===== config.mk =====
export PLATFORM = ihp-sg13g2
export DESIGN_NAME = pipe_stage_reg
export DESIGN_NICKNAME = d
export VERILOG_FILES = /design/src/rtl/pipe_stage_reg.sv
export SDC_FILE = /design/constraint.sdc
export NUM_CORES = 1
export LEC_CHECK = 0
export BUFFER_PORTS_ARGS = -buffer_cell sg13g2_buf_4
export CAP_MARGIN = 20
export CORE_MARGIN = 24
export CORE_UTILIZATION = 41
export CTS_BUF_LIST = sg13g2_buf_4 sg13g2_buf_8
export CTS_CLUSTER_DIAMETER = 150
export CTS_CLUSTER_SIZE = 4
export DETAILED_ROUTE_END_ITERATION = 8
export PLACE_DENSITY_LB_ADDON = 0.3
export SLEW_MARGIN = 10
export SYNTH_ARGS = -nofsm -noshare
export SYNTH_HDL_FRONTEND = slang
export SYNTH_SLANG_ARGS = --single-unit

===== constraint.sdc =====
create_clock -name clock -period 1.15 [get_ports clock]
set_input_delay 0 -clock clock [delete_from_list [all_inputs] [get_ports clock]]
set_output_delay 0 -clock clock [all_outputs]
set_load 0.02 [all_outputs]

===== src/rtl/pipe_stage_reg.sv =====
// pipe_stage_reg: inter-stage pipeline register with valid/ready,
// flush, bubble gating of control bits and an optional skid entry.
module pipe_stage_reg #(
  parameter int CTRL_W = 3,
  parameter int DATA_W = 69,
  parameter bit SKID   = 1'b1
) (
  input  logic              clock,
  input  logic              reset,
  input  logic              flush,
  input  logic              in_valid,
  output logic              in_ready,
  input  logic [CTRL_W-1:0] in_ctrl,
  input  logic [DATA_W-1:0] in_data,
  output logic              out_valid,
  input  logic              out_ready,
  output logic [CTRL_W-1:0] out_ctrl,
  output logic [DATA_W-1:0] out_data,
  output logic [1:0]        occupancy
);

  typedef enum logic [1:0] {
    EMPTY     = 2'd0,
    FULL      = 2'd1,
    SKID_FULL = 2'd2
  } state_t;

  state_t state_q, state_d;

  logic [CTRL_W-1:0] main_ctrl, skid_ctrl;
  logic [DATA_W-1:0] main_data, skid_data;

  logic in_fire, out_fire;
  logic load_in, load_skid, pop_skid;

  // With a skid entry, ready depends on state only; without it,
  // a full stage may accept only while downstream drains.
  assign in_ready  = SKID ? (state_q != SKID_FULL)
                          : ((state_q == EMPTY) | out_ready);
  assign out_valid = (state_q != EMPTY);
  assign in_fire   = in_valid & in_ready;
  assign out_fire  = out_valid & out_ready;

  // Bubbles must never carry live control bits downstream.
  assign out_ctrl  = out_valid ? main_ctrl : '0;
  assign out_data  = main_data;
  assign occupancy = state_q;

  // Next-state and storage load selects; flush drops everything.
  always_comb begin
    state_d   = state_q;
    load_in   = 1'b0;
    load_skid = 1'b0;
    pop_skid  = 1'b0;
    if (flush) begin
      state_d = EMPTY;
    end else begin
      case (state_q)
        EMPTY: begin
          if (in_fire) begin
            state_d = FULL;
            load_in = 1'b1;
          end
        end
        FULL: begin
          if (in_fire && out_fire) begin
            load_in = 1'b1;
          end else if (in_fire) begin
            if (SKID) begin
              state_d   = SKID_FULL;
              load_skid = 1'b1;
            end
          end else if (out_fire) begin
            state_d = EMPTY;
          end
        end
        SKID_FULL: begin
          if (out_fire) begin
            state_d  = FULL;
            pop_skid = 1'b1;
          end
        end
        default: state_d = EMPTY;
      endcase
    end
  end

  // State register; reset wins over flush.
  always_ff @(posedge clock) begin
    if (reset) state_q <= EMPTY;
    else       state_q <= state_d;
  end

  // Entry storage; payload is left stale on flush, zeroed on reset.
  always_ff @(posedge clock) begin
    if (reset) begin
      main_ctrl <= '0;
      main_data <= '0;
      skid_ctrl <= '0;
      skid_data <= '0;
    end else begin
      if (load_in) begin
        main_ctrl <= in_ctrl;
        main_data <= in_data;
      end else if (pop_skid) begin
        main_ctrl <= skid_ctrl;
        main_data <= skid_data;
      end
      if (load_skid) begin
        skid_ctrl <= in_ctrl;
        skid_data <= in_data;
      end
    end
  end

endmodule


Word-level counts from Yosys, hierarchy flattened
Cells that the tools add are included.

Flip-flop bits (word level): 146. Word-level logic and storage cells: 41. Output and inout bits: 76. Bits of input ports: 77.

Reduce and logical (&&, ||, !) cells: 6. Bitwise operators: 2. Equal/unequal tests: 7. Multiplexer cells: 21.

Operator list (number): $mux 69 (2); $mux 2 (5); $mux 1 (9); $mux 3 (3); $ne 2x2->1 const B (4); $pmux 2 s3 (1); $reduce_and 4->1 (1); $reduce_bool 2->1 (2); $ne 3x3->1 const B (1); $and 1x1->1 (2); $eq 2x1->1 const B (1); $eq 2x2->1 const B (1); $logic_not 2->1 (1); $pmux 1 s2 (1); $reduce_or 2->1 (1); $logic_and 1x1->1 (1).

Longest topological paths before layout
Gate-level depths: netlist of the first run.

Depth in word-level cells: 7. Gate-level depth with buffers: 7. Mapped depth without buffers: 4.

Least setup slack after synthesis of the first run
Ideal clock, no wire load.

Kind: register to register. Start point: register state_q[1], in the netlist occupancy[1]. End point: register main_data[38], in the netlist out_data[38]. Data required time: 1.026 ns. Library setup time: 0.124 ns. Arrival time: 0.869 ns. Slack: 0.157 ns. Path buffers: 2. Stages on the path, launching flop included: 7. Cell sequence: dfrbpq_1 nor2b_2 and2_2 buf_16 buf_16 a21oi_1 a21oi_1.

Cells in the longest elaborated chain, start to end: 7. Elaborated cells between the ends (all ways): 17. Those cells by class: 3 x eq/ne; 8 x mux; 2 x bitwise; 4 x reduce/logical.

RTL lines: start, declared (RTL line 28) `state_t state_q, state_d;`; start signal, assigned (RTL line 91) `else state_q <= state_d;`; $ne 2x2->1 or $reduce_bool 2->1 (tied branches) (RTL line 38, 40); $and 1x1->1 (on tied branches) (RTL line 41, 42); $logic_and 1x1->1 (RTL line 66) `if (in_fire && out_fire) begin`; $mux 1 (RTL line 66); $pmux 1 s2 (RTL line 58) `case (state_q)`; $mux 1 (RTL line 55) `if (flush) begin`; $mux 69 or $reduce_bool 2->1 (tied branches); end signal, assigned (RTL line 104) `main_data <= in_data;`; end signal, assigned (RTL line 107) `main_data <= skid_data;`; end, declared (RTL line 31) `logic [DATA_W-1:0] main_data, skid_data;`.

Parallel ways exist; a longest one is shown, timed or not. A chain may end at the register's enable or synchronous reset.

Worst setup path in the final report of the first run
Start point: register state_q[1], in the netlist occupancy[1]. End point: register main_data[51], in the netlist out_data[51].

Same word-level chain as after synthesis.

==> flow_metrics.tcl, run 1 <==
set metrics [dict create \
    drt-wirelength-per-cell_um 24.1 \
    clock-sinks 146 \
    first_global_vias 6759 \
    sequential_cell_area_mm2 0.00716 \
    top_level_ports 153 \
    final_nets 1295 \
    floorplan.die.height_um 226 \
    routed_wl_um 29600 \
    post_synthesis_share_of_cell_area_spent_on_and_or_nand_and_nor_gates_pct 13.8 \
    timing.max_slew.rel_slack_pct 90.5 \
    worst_ep_required_time_ns 1.33 \
    period_needed_ns 1.07 \
    synthMostInstantiatedCell "sg13g2_nand2_1" \
    detailedPlace.worstSlack_ns -0.0158 \
    iteration_0_drc_markers 259 \
    finalWeightedCongestion 0.537 \
    root_driver "sg13g2_buf_8" \
    vias 6346 \
    timing.critical_path.arrival_ns 1.24 \
    final_count_of_negative_setup_slack_endpoints 0 \
    via_per_inst 5.16 \
    timing.final.hold_violations 0 \
    drt_pre_antenna_iters 4 \
    sw_frac_of_total_pct 17.3 \
    internal-power_w 0.0108 \
    global_route.usage.metal2_pct 19.2 \
    number_of_synthesis_warnings 1 \
    status "finished, violations left" \
    globalRouteTotalUtil_pct 7.80 \
    powerDensity_mw_per_mm2 700 \
    synth_comb_area_leader "compound AO/OA/AOI/OAI gates" \
    synthCells 745 \
    placed_wire_length_estimate_um 22400 \
    grtUsagemetal4_pct 0 \
    io_buffer_count 152 \
    fin_setup_tns_ns 0 \
    detail-route-antenna-nets 0 \
    synth_top_flop_cell "sg13g2_dfrbpq_1" \
    p_clk_share_pct 36.7 \
    syn-mean-instance-area_um2 17.4 \
    synth_largest_area_cell "sg13g2_dfrbpq_1" \
    syn2layout_area_growth_pct 44.9 \
    clock_latency_ns 0.31 \
    worst_path_max_delay_cell "sg13g2_dfrbpq_2" \
    path_class "reg2reg" \
    timing.critical_path.cells "nand2b_2, nor3_2, buf_2, buf_8, buf_2, a21oi_1, a21oi_1" \
    coreArea_mm2 0.0309 \
    post_route_cells_drive_above_1_share_pct 24.6 \
    synth.distinct_cells 23 \
    violations "max-fanout violations" \
    max_cap_violations 0 \
    net-switching-power_w 0.00227 \
    critical_path_start_type "flop" \
    fp.dieW_um 226 \
    global_route.usage.metal3_pct 12.7 \
    dieArea_mm2 0.0509 \
    power.static_leakage_nw 908 \
    fanout_violations 1 \
    clkSlewWorstSetupHoldPaths_ns 0.03 \
    synthesis_stage_register_bit_count 146 \
    slew_viol_final 0 \
    floorplan.rows 46 \
    final.fill_count 1593 \
    tap-cell-count 0 \
    synth.top_cells.by_count "sg13g2_nand2_1 (218), sg13g2_a21oi_1 (182), sg13g2_dfrbpq_1 (146)" \
    cts_tree "built" \
    final.setup.worst_slack_ns 0.0821 \
    synth_top_area_share_pct 55.3 \
    seq_power_share_pct 54.8 \
    level_count_of_the_clock_h_tree 5 \
    multi_input_comb_area_mm2 0.00464 \
    grt_pass1_wl_um 45800 \
    layout_worst_path_cycle_share_pct 92.9 \
    worst-r2r-setup-slack_ns 0.08 \
    synth_xor_xnor_area_share_pct 0 \
    num_antenna_cells 0 \
    placedInstanceArea_mm2 0.0162 \
    pin_count_of_the_biggest_net_entering_global_routing 17 \
    grt_overflow 0 \
    yosys-mux-area-fraction_pct 0 \
    cts-root-to-sink-buffers 3 \
    wl_metal3_um 13300 \
    min-delay-path-class "in2reg" \
    metal4WireLength_um 346 \
    grt-busiest-layer "Metal2" \
    yosysSeqAreaShare_pct 55.3 \
    max_slew.worst_pin.slew_ns 0.237 \
    power.ir.vdd_worst_mv 18.9 \
    drt-metal2-wl_um 16000 \
    syn_area_mm2 0.0129 \
    clock-skew-final_ns 0.00445 \
    max_clock_freq_ghz 0.936 \
    antenna_violations_before_repair 0 \
    drc 0 \
    cts-buffers-inserted 49 \
    ys_top_cells_by_area "sg13g2_dfrbpq_1 (55%), sg13g2_a21oi_1 (13%), sg13g2_nand2_1 (12%)" \
    start_util_pct 41.9 \
    synth_compound_gate_area_share_pct 22.0 \
    p_comb_share_pct 8.5 \
    post-route-cell-area_mm2 0.0187 \
    timing.critical_path.fanout_max 8 \
    max_stage_delay_ns 0.20 \
    crit_path_end_kind "flop" \
]
==> power groups by stage <==
| stage | sequential (W) | clock (W) | combinational (W) |
|---|---|---|---|
| detailed placement | 0.00724 | 0 | 0.000933 |
| CTS | 0.00718 | 0.00488 | 0.00111 |
| global route | 0.00719 | 0.00514 | 0.00122 |
| finish | 0.00718 | 0.00481 | 0.00111 |
| floorplan | 0.00730 | 0 | 0.000360 |
| global placement | 0.00723 | 0 | 0.000927 |
==> layout make-up <==
class	instances	area share, %
clock buffers	49	6.17
inverters	5	0.155
clock inverters	14	0.407
tie cells	146	5.66
multi-input cells	528	24.7
flip-flops and latches	146	38.2
repair buffers	342	24.7
==> critical path, delay by kind of cell, from the launching register on <==
kind                   cells  cell delay (ns)
buffers and inverters      3             0.35
flip-flops                 1             0.20
AND/OR/NAND/NOR            2             0.25
AO/OA/AOI/OAI              2             0.14
==> flip-flops by register name (all words and copies together), names as in the netlist <==
signal     cells
skid_ctrl      3
occupancy      2
out_data      69
main_ctrl      3
skid_data     69
==> cells in the final DEF (no fill, tap or decap), drive strengths merged <==
cell type / instances
buf: 315
nand2: 218
a21oi: 218
tiehi: 146
dfrbpq: 146
dlygate4sd3: 76
o21ai: 74
inv: 19
nor2b: 7
nor3: 3
nand2b: 2
nand3: 2
nor2: 1
and2: 1
nand3b: 1
nor4: 1
==> logic make-up after synthesis <==
family | count (synthesis)
buf+inv | 70
other cells | 1
simple gates | 236
compound gates | 292
flops | 146
==> worst paths after layout <==
kind,from,endpoint,depth (start not counted)
hold reg to reg,skid_data[65],out_data[65],2
setup / recovery,occupancy[1],out_data[51],7
setup reg to reg,occupancy[1],out_data[51],7
hold / removal,reset,skid_data[6],3
==> through the flow <==
| step | total power (W) | utilization (%) | hold WS (ns) | cells |
|---|---|---|---|---|
| CTS | 0.0132 | 60.5 | 0.220 | 1228 |
| global placement | 0.00816 | 52.4 | 0.172 | 1086 |
| detailed placement | 0.00817 | 52.4 | 0.177 | 1087 |
| global route | 0.0135 | 60.7 | 0.213 | 1230 |
| floorplan | 0.00766 | - | 0.0587 | 890 |
| finish | 0.0131 | 60.7 | 0.242 | 1230 |
==> timing repair <==
| action | 4_1_cts | 5_1_grt |
|---|---|---|
| hold buffers | 76 | 0 |
| setup buffers | 2 | 2 |
| resized for setup | 1 | 13 |
| setup endpoints to repair | 36 | 122 |
| hold endpoints to repair | 146 | 0 |
| pin swaps | 1 | 2 |
==> routing by layer <==
metal / part of all wire [%] / up-vias
Metal5: 0.020 / -
Metal4: 1.2 / 2
Metal3: 45 / 87
Metal2: 54 / 2815
Metal1: - / 3442
Note: power is estimated with default switching activity, not from simulation.
==> run 2: changes to the inputs <==
--- a/config.mk
+++ b/config.mk
@@ -13,7 +13,7 @@
 export CTS_CLUSTER_DIAMETER = 150
 export CTS_CLUSTER_SIZE = 4
 export DETAILED_ROUTE_END_ITERATION = 8
-export PLACE_DENSITY_LB_ADDON = 0.3
+export PLACE_DENSITY = 0.63
 export SLEW_MARGIN = 10
 export SYNTH_ARGS = -nofsm -noshare
 export SYNTH_HDL_FRONTEND = slang
==> run 2 against run 1 <==
- the run still ends with max-fanout violations unresolved
- wire length decreased by 0.84%
- first-iteration DRC count decreased by 7.3%
- sequential share of layout area hardly changed
- global-route usage hardly changed
- sequential power is essentially flat
- fmax up 0.98%
- final cell count decreased by 0.81%
- die area unchanged
- highest routed layer is now Metal4
- setup slack gained 0.010 ns
- clock skew rose by 0.0069 ns
- hold slack worse by 0.0084 ns
==> flow_metrics.tcl, run 2 (synthesis gave the netlist of run 1 again) <==
set metrics [dict create \
    max_stage_delay_ns 0.36 \
    violations "max-fanout violations" \
    post_route_cells_drive_above_1_share_pct 25.1 \
    grt_pass1_wl_um 45900 \
    first_global_vias 6903 \
    layout_worst_path_cycle_share_pct 92.0 \
    clock-sinks 146 \
    wl_metal3_um 13400 \
    layout.cells.most_common "sg13g2_nand2_1" \
    fp.dieW_um 226 \
    p_comb_share_pct 8.4 \
    globalRouteTotalUtil_pct 7.80 \
    delay_heaviest_family_cp "buffers and inverters" \
    finalCoreUtilization_pct 60.7 \
    fanout_violations 1 \
    dieArea_mm2 0.0509 \
    timing.critical_path.fanout_max 8 \
    timing.critical_path.arrival_ns 1.25 \
    antenna_violations_before_repair 0 \
    critical_path_start_type "primary input" \
    drt_pre_antenna_iters 4 \
    coreArea_mm2 0.0309 \
    iteration_0_drc_markers 240 \
    io_buffer_count 152 \
    powerDensity_mw_per_mm2 700 \
    layout.cells.most_common_list "sg13g2_nand2_1 (218), sg13g2_a21oi_1 (182), sg13g2_buf_4 (164), sg13g2_tiehi (146), sg13g2_dfrbpq_1 (144)" \
    power.ir.vdd_worst_mv 11.8 \
    setup_repair_after_global_routing_missed_its_margin "no" \
    p_clk_share_pct 36.8 \
    internal-power_w 0.0108 \
    via_per_inst 5.15 \
    vias 6282 \
    tap-cell-count 0 \
    worst_path_max_delay_cell "sg13g2_dlygate4sd3_1" \
    worst_ep_required_time_ns 1.34 \
    slew_viol_final 0 \
    root_driver "sg13g2_buf_8" \
    min-delay-path-class "in2reg" \
    drt-metal2-wl_um 15500 \
    start_util_pct 41.9 \
    timing.critical_path.cells "dlygate4sd3_1, buf_4, nor2b_2, nand3_1, buf_4, buf_1, o21ai_1, a21oi_1" \
    timing.final.hold_violations 0 \
    seq_power_share_pct 54.8 \
    syn2layout_area_growth_pct 44.8 \
    worstPathBufferInverterCount 4 \
    metal4WireLength_um 394 \
    max_slew.worst_pin.slew_ns 0.202 \
    detail-route-antenna-nets 0 \
    clock-skew-final_ns 0.0114 \
    net-switching-power_w 0.00228 \
    top_level_ports 153 \
    placed_wire_length_estimate_um 22500 \
    timing.max_slew.rel_slack_pct 91.9 \
    clock_latency_ns 0.32 \
    cts-root-to-sink-buffers 3 \
    final_nets 1285 \
    floorplan.rows 46 \
    final_count_of_negative_setup_slack_endpoints 0 \
    cts_tree "built" \
    floorplan.die.height_um 226 \
    grt_overflow 0 \
    level_count_of_the_clock_h_tree 5 \
    path_class "in2reg" \
    hold_slack_ns 0.233 \
    routed_wl_um 29400 \
    period_needed_ns 1.06 \
    pin_count_of_the_biggest_net_entering_global_routing 17 \
    crit_path_end_kind "flop" \
    sw_frac_of_total_pct 17.4 \
    max_clock_freq_ghz 0.946 \
    power.static_leakage_nw 892 \
    cts-buffers-inserted 49 \
    drc 0 \
    max_cap_violations 0 \
    finalWeightedCongestion 0.545 \
    status "finished, violations left" \
    drt-wirelength-per-cell_um 24.1 \
    clkSlewWorstSetupHoldPaths_ns 0.03 \
    num_antenna_cells 0 \
    crit_top_cell "sg13g2_buf_4" \
]
run 2: cell count changes in the layout (fill, tap and decap cells not counted), sizes merged:
cell,previous run,this run
buf,315,305
run 2: path summary, 6_finish.rpt:
kind | slack [ns] | to | cells past startpoint | startpoint
max | 0.09 | out_data[65] | 8 | in_valid
min reg2reg | 0.29 | out_data[43] | 2 | out_data[43]
max reg2reg | 0.10 | out_data[61] | 6 | occupancy[1]
min | 0.23 | skid_data[5] | 3 | reset
run 2: power groups by stage:
stage / clock (W) / combinational, W / sequential, W
2_1_floorplan: 0 / 0.000360 / 0.00730
3_3_place_gp: 0 / 0.000927 / 0.00723
3_5_place_dp: 0 / 0.000931 / 0.00724
4_1_cts: 0.00489 / 0.00110 / 0.00718
5_1_grt: 0.00515 / 0.00120 / 0.00719
6_report: 0.00483 / 0.00110 / 0.00718
run 2: repair_timing:
action | CTS | global route
gates resized for setup | 2 | 9
endpoints found under the setup margin | 8 | 52
setup buffers | 0 | 2
hold buffers | 77 | 0
endpoints found under the hold margin | 146 | 0
run 2: routing by layer:
| layer | vias to the layer above | GRT usage [%] | part of all wire [%] |
|---|---|---|---|
| Metal5 | - | 0 | 0 |
| Metal4 | 0 | 0.163 | 1.3 |
| Metal3 | 49 | 13.0 | 46 |
| Metal2 | 2793 | 18.6 | 53 |
| Metal1 | 3440 | - | - |
run 2: final cells by class:
type / count / area (um2)
Timing Repair Buffer: 332 / 4620
Sequential cell: 146 / 7160
Clock inverter: 14 / 76.2
Multi-Input combinational cell: 528 / 4640
Fill cell: 1689 / 12200
Clock buffer: 49 / 1160
Tie cell: 146 / 1060
Inverter: 5 / 29.0
run 2: tightest hold or removal path, cell delays in order:
cell	delay (ns)
sg13g2_dlygate4sd3_1	0.35
sg13g2_buf_4	0.12
sg13g2_a21oi_1	0.03
run 2: per-stage QoR:
| stage | TNS (ns) | power (W) | setup WS (ns) | std cells | instance area (um2) |
|---|---|---|---|---|---|
| after detailed placement | -0.322 | 0.00817 | -0.0547 | 1079 | 16200 |
| after CTS | 0 | 0.0132 | 0.0325 | 1219 | 18700 |
| final | 0 | 0.0131 | 0.0925 | 1220 | 18700 |
| after global placement | 0 | 0.00816 | 0.0329 | 1078 | 16200 |
| after global routing | 0 | 0.0135 | 0.00360 | 1220 | 18700 |
| after floorplan | 0 | 0.00766 | 0.157 | 890 | 14000 |
==> run 3: changes to the inputs <==
--- a/config.mk
+++ b/config.mk
@@ -5,15 +5,16 @@
 export SDC_FILE = /design/constraint.sdc
 export NUM_CORES = 1
 export LEC_CHECK = 0
+export ABC_AREA = 1
 export BUFFER_PORTS_ARGS = -buffer_cell sg13g2_buf_4
-export CAP_MARGIN = 20
+export CAP_MARGIN = 0
 export CORE_MARGIN = 24
 export CORE_UTILIZATION = 41
 export CTS_BUF_LIST = sg13g2_buf_4 sg13g2_buf_8
 export CTS_CLUSTER_DIAMETER = 150
 export CTS_CLUSTER_SIZE = 4
 export DETAILED_ROUTE_END_ITERATION = 8
-export PLACE_DENSITY = 0.63
+export PLACE_DENSITY = 0.62
 export SLEW_MARGIN = 10
 export SYNTH_ARGS = -nofsm -noshare
 export SYNTH_HDL_FRONTEND = slang
==> run 3 against run 2 <==
- the run still ends with max-fanout violations unresolved
- utilization fell by 2.5 points
- combinational power rose by 33%
- sequential share of layout area fell by 4.4 points
- synthesized area rose by 17%
- sequential cell count did not move
==> flow_metrics.tcl, run 3 <==
set metrics [dict create \
    final_cell_count_no_fill 1405 \
    clock_latency_ns 0.30 \
    path_class "reg2reg" \
    syn-mean-instance-area_um2 16.9 \
    synth_top_flop_cell "sg13g2_dfrbpq_1" \
    drt-wirelength-per-cell_um 21.5 \
    coreArea_mm2 0.0364 \
    pin_count_of_the_biggest_net_entering_global_routing 17 \
    power.ir.vdd_worst_mv 14.2 \
    first_global_vias 7341 \
    layout.cells.most_common "sg13g2_buf_4" \
    metal4WireLength_um 189 \
    cts_tree "built" \
    place.detailed.instances 1263 \
    max_clock_freq_ghz 0.887 \
    grt_pass1_wl_um 47600 \
    syn2layout_area_growth_pct 39.3 \
    reg2regPathDepth 8 \
    status "finished, violations left" \
    worst-r2r-setup-slack_ns 0.02 \
    report.power.total_w 0.0135 \
    yosys-mux-area-fraction_pct 0 \
    cts-buffers-inserted 49 \
    post_synthesis_share_of_cell_area_spent_on_and_or_nand_and_nor_gates_pct 25.3 \
    power.static_leakage_nw 1120 \
    floorplan.rows 50 \
    top_level_ports 153 \
    clock-sinks 146 \
    final_count_of_negative_setup_slack_endpoints 0 \
    vias 6944 \
    synthesis_stage_register_bit_count 146 \
    crit_cells 8 \
    synth.top_cells.by_count "sg13g2_dfrbpq_1 (146), sg13g2_nand2_1 (132), sg13g2_a21oi_1 (97)" \
    cts-root-to-sink-buffers 3 \
    tap-cell-count 0 \
    timing.critical_path.arrival_ns 1.31 \
    placed_wire_length_estimate_um 23200 \
    critical_path.startpoint "occupancy[1]" \
    clkSlewWorstSetupHoldPaths_ns 0.03 \
    crit_path_end_kind "flop" \
    drt_pre_antenna_iters 4 \
    layout.cells.most_common_list "sg13g2_buf_4 (178), sg13g2_tiehi (146), sg13g2_dfrbpq_1 (144), sg13g2_nand2_1 (131), sg13g2_a21oi_1 (96)" \
    fp.dieW_um 240 \
    io_buffer_count 152 \
    synth.distinct_cells 25 \
    synth_comb_area_leader "simple AND/OR/NAND/NOR gates" \
    synth_compound_gate_area_share_pct 15.0 \
    crit_top_cell "sg13g2_buf_8" \
    slew_viol_final 0 \
    via_per_inst 4.94 \
    drc 0 \
    root_driver "sg13g2_buf_8" \
    globalRouteTotalUtil_pct 6.99 \
    critical_path.reg2reg.endpoint "out_data[55]" \
    iteration_0_drc_markers 294 \
    clock-skew-final_ns 0.00523 \
    cp-endpoint "out_data[55]" \
    start_util_pct 41.8 \
    delay_heaviest_family_cp "simple AND/OR/NAND/NOR gates" \
    timing.critical_path.cells "nor3_2, nand2_2, buf_8, buf_4, buf_8, nand3b_1, nand2_1, nor2_2" \
    worstPathBufferInverterCount 3 \
    drt-metal2-wl_um 17300 \
    synth_xor_xnor_area_share_pct 0 \
    synthCells 899 \
    timing.critical_path.fanout_max 8 \
    fanout_violations 1 \
    antenna_violations_before_repair 0 \
    critical_path_start_type "flop" \
    holdPathStages 3 \
    syn_area_mm2 0.0152 \
    layout_worst_path_cycle_share_pct 98.0 \
    final.setup.worst_slack_ns 0.0225 \
    worst_ep_required_time_ns 1.33 \
    ys_top_cells_by_area "sg13g2_dfrbpq_1 (47%), sg13g2_nand2_1 (6.3%), sg13g2_nor2b_2 (5.9%)" \
    hold_slack_ns 0.212 \
    max_slew.worst_pin.slew_ns 0.207 \
    level_count_of_the_clock_h_tree 5 \
    max_cap_violations 0 \
    num_antenna_cells 0 \
    detail-route-antenna-nets 0 \
    wl_metal3_um 12700 \
    setup_repair_after_global_routing_missed_its_margin "yes" \
    number_of_synthesis_warnings 1 \
    routed_wl_um 30200 \
    grt_overflow 0 \
    worst_r2r_startpoint "occupancy[1]" \
    violations "max-fanout violations" \
    timing.max_slew.rel_slack_pct 91.7 \
    worst_path_max_delay_cell "sg13g2_dfrbpq_2" \
    synth_largest_area_cell "sg13g2_dfrbpq_1" \
    final_nets 1470 \
    floorplan.die.height_um 240 \
    synth_top_area_share_pct 47.1 \
    dieArea_mm2 0.0578 \
    synthMostInstantiatedCell "sg13g2_dfrbpq_1" \
    max_stage_delay_ns 0.20 \
    powerDensity_mw_per_mm2 636 \
    finalWeightedCongestion 0.525 \
    detailedPlace.worstSlack_ns -0.00879 \
    period_needed_ns 1.13 \
    timing.final.hold_violations 0 \
    min-delay-path-class "in2reg" \
    post_route_cells_drive_above_1_share_pct 35.8 \
    fin_setup_tns_ns 0 \
    yosysSeqAreaShare_pct 47.1 \
]
-- run 3: cell count changes after synthesis, sizes merged --
cell	previous run	this run
buf	65	70
a21oi	218	148
nor4	1	0
inv	5	85
nor3	3	2
nor2b	7	70
nand2	218	151
nand3b	1	67
a22oi	0	1
nand2b	2	0
o21ai	74	72
nor2	1	75
nand3	2	10
-- run 3: final cells by class --
cell class / count / area [um2]
multi-input combinational: 597 / 6130
tie: 146 / 1060
clock inverter: 14 / 76.2
sequential: 146 / 7160
timing repair buffer: 368 / 5080
inverter: 85 / 504
fill: 1978 / 15200
clock buffer: 49 / 1160
-- run 3: power by group --
part	internal, W	switching (W)	total [W]
Combinational	0.000811	0.000653	0.00146
Sequential	0.00712	0.0000614	0.00718
Clock	0.00315	0.00167	0.00482
-- run 3: per-layer routing --
metal	share of wire (%)	vias up	global-route usage (%)
Metal4	0.63	2	0.0600
Metal3	42	44	10.9
Metal2	57	3002	17.7
Metal5	0.017	-	0
Metal1	-	3896	-
-- run 3: how the worst min path moves through the flow --
stage,startpoint,end,slack (ns)
finish,reset,out_data[45],0.21
global route,reset,out_data[45],0.19
CTS,reset,out_data[45],0.18
detailed placement,reset,out_data[45],0.15
global placement,reset,out_data[44],0.15
floorplan,reset,out_data[44],0.05
-- run 3: what timing repair did --
| item | in CTS | in global routing |
|---|---|---|
| pin swaps | 2 | 3 |
| resized for setup | 0 | 42 |
| setup buffers | 0 | 2 |
| gates cloned | 0 | 0 |
| hold endpoints to repair | 146 | 0 |
| setup endpoints to repair | 10 | 99 |
| hold buffers | 77 | 0 |
-- run 3: kinds of logic after synthesis --
kind of cell	Yosys count
flip-flops	146
other	1
buffers and inverters	155
AO/OA/AOI/OAI	221
AND/OR/NAND/NOR	376
-- run 3: worst register-to-register path, stage by stage (launching register included) --
cell	delay, ns
sg13g2_dfrbpq_2	0.20
sg13g2_nor3_2	0.16
sg13g2_nand2_2	0.15
sg13g2_buf_8	0.14
sg13g2_buf_4	0.10
sg13g2_buf_8	0.09
sg13g2_nand3b_1	0.05
sg13g2_nand2_1	0.07
sg13g2_nor2_2	0.05
-- run 3: through the flow --
stage	instance area, um2	util [%]
global placement	18500	50.7
floorplan	16200	-
CTS	21000	57.6
global route	21200	58.2
detailed placement	18500	50.7
finish	21200	58.2
